`config.mk`:
```
export PLATFORM = ihp-sg13g2
export DESIGN_NAME = wb_poll_master_flat
export DESIGN_NICKNAME = d
export VERILOG_FILES = /design/src/rtl/wb_poll_master_pkg.sv /design/src/rtl/wb_poll_master_if.sv /design/src/rtl/wb_poll_master_poll_timer.sv /design/src/rtl/wb_poll_master.sv /design/src/flat_wrapper.sv
export SDC_FILE = /design/constraint.sdc
export NUM_CORES = 1
export LEC_CHECK = 0
export BUFFER_PORTS_ARGS = -buffer_cell sg13g2_buf_2
export CORE_MARGIN = 35
export CORE_UTILIZATION = 45
export CTS_CLUSTER_SIZE = 7
export DETAILED_ROUTE_END_ITERATION = 10
export MAX_ROUTING_LAYER = Metal4
export PLACE_DENSITY = 0.69
export SLEW_MARGIN = 25
export SYNTH_ARGS = -nofsm -noshare
export SYNTH_HDL_FRONTEND = slang
export SYNTH_SLANG_ARGS = --single-unit
export TNS_END_PERCENT = 100
```
`constraint.sdc`:
```
create_clock -name clk_i -period 3 [get_ports clk_i]
set_clock_uncertainty 0.15 [all_clocks]
set_input_delay 0.15 -clock clk_i [delete_from_list [all_inputs] [get_ports clk_i]]
set_output_delay 0.15 -clock clk_i [all_outputs]
set_load 0.1 [all_outputs]
```
`src/rtl/wb_poll_master_pkg.sv`:
```
// Shared types and bus widths for the Wishbone polling master.
package wb_poll_master_pkg;

  localparam int WB_ADDR_W = 32;
  localparam int WB_DATA_W = 32;
  localparam int WB_SEL_W  = WB_DATA_W / 8;

  typedef enum logic [1:0] {
    IDLE,
    READ,
    GAP,
    WRITE
  } wb_master_state_t;

endpackage

```
`src/rtl/wb_poll_master_if.sv`:
```
// Wishbone classic bus bundle with master and slave views.
interface wb_poll_master_if;
  import wb_poll_master_pkg::*;

  logic [WB_ADDR_W-1:0] adr;
  logic [WB_DATA_W-1:0] dat_w;
  logic [WB_DATA_W-1:0] dat_r;
  logic                 we;
  logic [WB_SEL_W-1:0]  sel;
  logic                 stb;
  logic                 cyc;
  logic                 ack;

  modport master (
    output adr, dat_w, we, sel, stb, cyc,
    input  dat_r, ack
  );

  modport slave (
    input  adr, dat_w, we, sel, stb, cyc,
    output dat_r, ack
  );

endinterface

```
`src/rtl/wb_poll_master_poll_timer.sv`:
```
// Wrapping 0..PERIOD-1 counter; cleared and held at 0 whenever run is low.
module poll_timer #(
  parameter int PERIOD = 4
) (
  input  logic clk,
  input  logic srst,
  input  logic run,
  output logic tick
);

  localparam int CNT_W = (PERIOD > 1) ? $clog2(PERIOD) : 1;
  localparam logic [CNT_W-1:0] LAST = CNT_W'(PERIOD - 1);

  logic [CNT_W-1:0] count_reg;
  logic [CNT_W-1:0] count_next;

  assign tick = (count_reg == LAST);

  always_comb begin
    count_next = count_reg;
    if (!run) begin
      count_next = '0;
    end else if (tick) begin
      count_next = '0;
    end else begin
      count_next = count_reg + 1'b1;
    end
  end

  always_ff @(posedge clk) begin
    if (srst) begin
      count_reg <= '0;
    end else begin
      count_reg <= count_next;
    end
  end

endmodule

```
`src/rtl/wb_poll_master.sv`:
```
// Periodically reads SRC_ADDR and copies the value to DST_ADDR when it
// changed (or has never been written), with a per-transfer ack timeout.
module wb_poll_master
  import wb_poll_master_pkg::*;
#(
  parameter int                   POLL_PERIOD = 1_000_000,
  parameter int                   TIMEOUT     = 16,
  parameter logic [WB_ADDR_W-1:0] SRC_ADDR    = 32'h0000_0000,
  parameter logic [WB_ADDR_W-1:0] DST_ADDR    = 32'h0000_0010
) (
  input  logic                 clk_i,
  input  logic                 rst_i,
  input  logic                 enable_i,
  wb_poll_master_if.master     wb,
  output logic [WB_DATA_W-1:0] value_o,
  output logic                 busy_o,
  output logic                 err_o
);

  wb_master_state_t     state_reg, state_next;
  logic                 cyc_reg, cyc_next;
  logic                 stb_reg, stb_next;
  logic                 we_reg, we_next;
  logic [WB_ADDR_W-1:0] adr_reg, adr_next;
  logic [WB_DATA_W-1:0] dat_w_reg, dat_w_next;
  logic [WB_DATA_W-1:0] rd_reg, rd_next;
  logic [WB_DATA_W-1:0] value_reg, value_next;
  logic                 written_reg, written_next;
  logic                 err_reg, err_next;
  logic                 poll_tick;
  logic                 wait_tick;
  logic                 ack_valid;

  poll_timer #(.PERIOD(POLL_PERIOD)) u_poll_timer (
    .clk  (clk_i),
    .srst (rst_i),
    .run  (enable_i),
    .tick (poll_tick)
  );

  // Counts cycles with cyc high; the gap cycle clears it between transfers.
  poll_timer #(.PERIOD(TIMEOUT)) u_wait_timer (
    .clk  (clk_i),
    .srst (rst_i),
    .run  (cyc_reg),
    .tick (wait_tick)
  );

  assign ack_valid = cyc_reg && wb.ack;

  always_comb begin
    state_next   = state_reg;
    cyc_next     = cyc_reg;
    stb_next     = stb_reg;
    we_next      = we_reg;
    adr_next     = adr_reg;
    dat_w_next   = dat_w_reg;
    rd_next      = rd_reg;
    value_next   = value_reg;
    written_next = written_reg;
    err_next     = 1'b0;

    case (state_reg)
      IDLE: begin
        if (poll_tick && enable_i) begin
          state_next = READ;
          cyc_next   = 1'b1;
          stb_next   = 1'b1;
          we_next    = 1'b0;
          adr_next   = SRC_ADDR;
        end
      end
      READ: begin
        // Ack is checked before the timeout so a coincident ack wins.
        if (ack_valid) begin
          rd_next    = wb.dat_r;
          cyc_next   = 1'b0;
          stb_next   = 1'b0;
          state_next = ((wb.dat_r != value_reg) || !written_reg) ? GAP : IDLE;
        end else if (wait_tick) begin
          cyc_next   = 1'b0;
          stb_next   = 1'b0;
          we_next    = 1'b0;
          err_next   = 1'b1;
          state_next = IDLE;
        end
      end
      GAP: begin
        state_next = WRITE;
        cyc_next   = 1'b1;
        stb_next   = 1'b1;
        we_next    = 1'b1;
        adr_next   = DST_ADDR;
        dat_w_next = rd_reg;
      end
      WRITE: begin
        if (ack_valid) begin
          value_next   = rd_reg;
          written_next = 1'b1;
          cyc_next     = 1'b0;
          stb_next     = 1'b0;
          we_next      = 1'b0;
          state_next   = IDLE;
        end else if (wait_tick) begin
          cyc_next   = 1'b0;
          stb_next   = 1'b0;
          we_next    = 1'b0;
          err_next   = 1'b1;
          state_next = IDLE;
        end
      end
      default: state_next = IDLE;
    endcase
  end

  always_ff @(posedge clk_i) begin
    if (rst_i) begin
      state_reg   <= IDLE;
      cyc_reg     <= 1'b0;
      stb_reg     <= 1'b0;
      we_reg      <= 1'b0;
      adr_reg     <= '0;
      dat_w_reg   <= '0;
      rd_reg      <= '0;
      value_reg   <= '0;
      written_reg <= 1'b0;
      err_reg     <= 1'b0;
    end else begin
      state_reg   <= state_next;
      cyc_reg     <= cyc_next;
      stb_reg     <= stb_next;
      we_reg      <= we_next;
      adr_reg     <= adr_next;
      dat_w_reg   <= dat_w_next;
      rd_reg      <= rd_next;
      value_reg   <= value_next;
      written_reg <= written_next;
      err_reg     <= err_next;
    end
  end

  assign wb.cyc   = cyc_reg;
  assign wb.stb   = stb_reg;
  assign wb.we    = we_reg;
  assign wb.adr   = adr_reg;
  assign wb.dat_w = dat_w_reg;
  assign wb.sel   = '1;

  assign value_o = value_reg;
  assign busy_o  = (state_reg != IDLE);
  assign err_o   = err_reg;

endmodule

```
`src/flat_wrapper.sv`:
```
// flat-port wrapper written by rule: the top's interface ports become plain ports
module wb_poll_master_flat import wb_poll_master_pkg::*;
#(
  parameter int                   POLL_PERIOD = 1_000_000,
  parameter int                   TIMEOUT     = 16,
  parameter logic [WB_ADDR_W-1:0] SRC_ADDR    = 32'h0000_0000,
  parameter logic [WB_ADDR_W-1:0] DST_ADDR    = 32'h0000_0010
)
  (clk_i, rst_i, enable_i, value_o, busy_o, err_o, wb_adr, wb_dat_w, wb_we, wb_sel, wb_stb, wb_cyc, wb_dat_r, wb_ack);
  wb_poll_master_if wb_i ();
  input  logic clk_i;
  input  logic rst_i;
  input  logic enable_i;
  output logic [WB_DATA_W-1:0] value_o;
  output logic busy_o;
  output logic err_o;
  output wire logic [$bits(wb_i.adr)-1:0] wb_adr;
  output wire logic [$bits(wb_i.dat_w)-1:0] wb_dat_w;
  output wire logic [$bits(wb_i.we)-1:0] wb_we;
  output wire logic [$bits(wb_i.sel)-1:0] wb_sel;
  output wire logic [$bits(wb_i.stb)-1:0] wb_stb;
  output wire logic [$bits(wb_i.cyc)-1:0] wb_cyc;
  input wire logic [$bits(wb_i.dat_r)-1:0] wb_dat_r;
  input wire logic [$bits(wb_i.ack)-1:0] wb_ack;
  assign wb_adr = wb_i.adr;
  assign wb_dat_w = wb_i.dat_w;
  assign wb_we = wb_i.we;
  assign wb_sel = wb_i.sel;
  assign wb_stb = wb_i.stb;
  assign wb_cyc = wb_i.cyc;
  assign wb_i.dat_r = wb_dat_r;
  assign wb_i.ack = wb_ack;
  wb_poll_master #(.POLL_PERIOD(POLL_PERIOD), .TIMEOUT(TIMEOUT), .SRC_ADDR(SRC_ADDR), .DST_ADDR(DST_ADDR)) u_core (.clk_i(clk_i), .rst_i(rst_i), .enable_i(enable_i), .wb(wb_i), .value_o(value_o), .busy_o(busy_o), .err_o(err_o));
endmodule
```
==> reports/qor.yml <==
outcome: "finished, violations left"
violations: "fanout limit"
grt_pass1_vias: 5317
cts_inserted_buffers: 49
slowest_stage: "dlygate4sd3_1"
tns_ns: 0
antenna_cells: 0
viasPerCell: 5.15
hp-class: "reg2reg"
seq_area_frac_synth: 0.566
cap_violations: 0
path_cells: "and4_1 -> and2_1 -> nand4_1 -> a21o_1 -> a21oi_1 -> dlygate4sd3_1"
insertion_delay_ns: 0.37
crit_required_ns: 3.09
nWellTaps: 0
gp_congestion: 0.643
drc: 0
max_stage_delay_ns: 0.37
gr-total-overflow: 0
port_buffers: 105
fin_crit_sh: 0.588
synth_seq_cells: 127
antenna_left: 0
synthCells: 667
postCtsResizedCells: 0
io_pins: 141
grt_max_degree: 17
htreeDepth: 5
arrival_ns: 1.86
startpoint_type: "register"
antenna_found_initial: 0
start_util: 0.466
placementRows: 40
synthTopCellsByArea: "dfrbpq_1 (57%), nand2_1 (13%), a21oi_1 (8.4%)"
synth_ff_type: "dfrbpq_1"
dieArea_sq_um: 51200
p_per_area_nw_per_um2: 316
slew-limit-headroom: 0.835
track_usage: 0.0910
syn_avg_cell_area_sq_um: 16.5
clkSlewWorstSetupHoldPaths_ns: 0.02
wl_metal2_mm: 14.5
ff2ff_setup_slack_ns: 1.24
core_sq_um: 23600
synth_top_area_share: 0.566
path_buf_inv: 1
power_leakage_nw: 640
rsz0062_at_grt: "false"
setup_viol: 0
cts_tree: "built"
wire_per_inst_microns: 26.3
synth.distinct_cells: 31
hold_viol_final: 0
slew_viol_final: 0
drive_above_1_share: 0.159
utilization: 0.631
yosysMostFrequentCell: "nand2_1"
max_slew.worst_pin.slew_ns: 0.414
root_buffer: "buf_8"
numClockSinks: 127
crit_type: "reg2reg"
peakVddDrop_uv: 9250
drt_iter0_drc: 204
synth_common_cells: "nand2_1 (203), dfrbpq_1 (127), a21oi_1 (102)"
dr_wl_metal4_microns: 442
wl_metal3_mm: 11.0
fin_area_sq_um: 14900
syn_to_final_growth_pct: 35.4
vias: 5070
hpwlAfterDp_mm: 20.4
die_w_microns: 226
nets: 1022
wirelength_mm: 25.9
dr.pass1.iters: 4
yosys.area.top_type: "dfrbpq_1"
yosysWarnings: 1
worst-path-max-fanout: 6
grt_pass1_wl_mm: 38.1
syn_area_sq_um: 11000
post_dp_cell_area_sq_um: 12800
die_y_microns: 226
max_clock_freq_mhz: 567
drv_fanout: 1
cp-end-kind: "register"
cts_buffer_depth: 3
min_period_ns: 1.76
cp_top_family: "simple AND/OR/NAND/NOR gates"
post-cts-setup-buffers: 0
[final timing paths]
check                                              start                         endpoint  cells past startpoint
max          u_core.u_poll_timer.count_reg[0]$_SDFF_PP0_       u_core.wb.cyc$_SDFFE_PP0P_                      6
min                      u_core.written_reg$_SDFFE_PP0P_  u_core.written_reg$_SDFFE_PP0P_                      2
max reg2reg  u_core.u_poll_timer.count_reg[0]$_SDFF_PP0_       u_core.wb.cyc$_SDFFE_PP0P_                      6
min reg2reg              u_core.written_reg$_SDFFE_PP0P_  u_core.written_reg$_SDFFE_PP0P_                      2
[layout by cell type, fill, tap and decap left out, types with 16 or more instances in the layout]
cell,n
a21oi_1,102
buf_1,44
buf_16,16
buf_2,105
buf_8,33
dfrbpq_1,127
dlygate4sd3_1,36
nand2_1,203
nor2_1,29
tiehi,131
tielo,31
xnor2_1,41
[kinds of logic (layout without fill, tap and decap cells)]
family	Yosys count	after routing	share of synthesized area
AO/OA/AOI/OAI	109	109	0.0908
XOR/XNOR	50	50	0.0661
buffers and inverters	86	244	0.0629
flip-flops	127	127	0.566
multiplexers	1	1	0.00165
other	2	162	0.00132
AND/OR/NAND/NOR	292	292	0.211
[metrics by stage]
| step | worst slack (ns) | hold slack, ns | std cells | total power, mW |
|---|---|---|---|---|
| 4_1_cts | 1.24 | 0.141 | 985 | 4.71 |
| 2_1_floorplan | 1.50 | 0.106 | 827 | 2.45 |
| 3_3_place_gp | 1.45 | 0.133 | 899 | 2.47 |
| 3_5_place_dp | 1.38 | 0.137 | 899 | 2.47 |
| 6_report | 1.24 | 0.144 | 985 | 4.70 |
| 5_1_grt | 1.12 | 0.161 | 985 | 4.81 |
[power breakdown]
part           internal (mW)  switching [mW]  total, mW
registers               2.30        0.000940       2.30
clock network           1.58           0.628       2.21
logic                 0.0483           0.146      0.195
[tightest hold or removal path, stage by stage, from the launching register on]
cell      delay (ns)
dfrbpq_1        0.17
inv_1           0.03
a21oi_1         0.05
[repair_timing]
action | 4_1_cts | 5_1_grt
setup endpoints to repair | 0 | 0
hold endpoints to repair | 48 | 0
hold buffers | 36 | 0
[routing by layer]
metal	vias to the layer above	GRT usage	share of wire
Metal4	0	0	0.017
Metal1	2716	-	-
Metal5	-	-	0
Metal2	2286	0.167	0.56
Metal3	68	0.103	0.42
[final cells by class]
| class | count | area (sq um) |
|---|---|---|
| sequential | 127 | 6220 |
| tie | 162 | 1180 |
| fill | 1185 | 8710 |
| clock buffer | 49 | 1500 |
| timing repair buffer | 185 | 1860 |
| multi-input combinational | 452 | 4060 |
| clock inverter | 1 | 5.44 |
| inverter | 9 | 49.0 |
No activity file was read; power rests on OpenSTA's default activity.
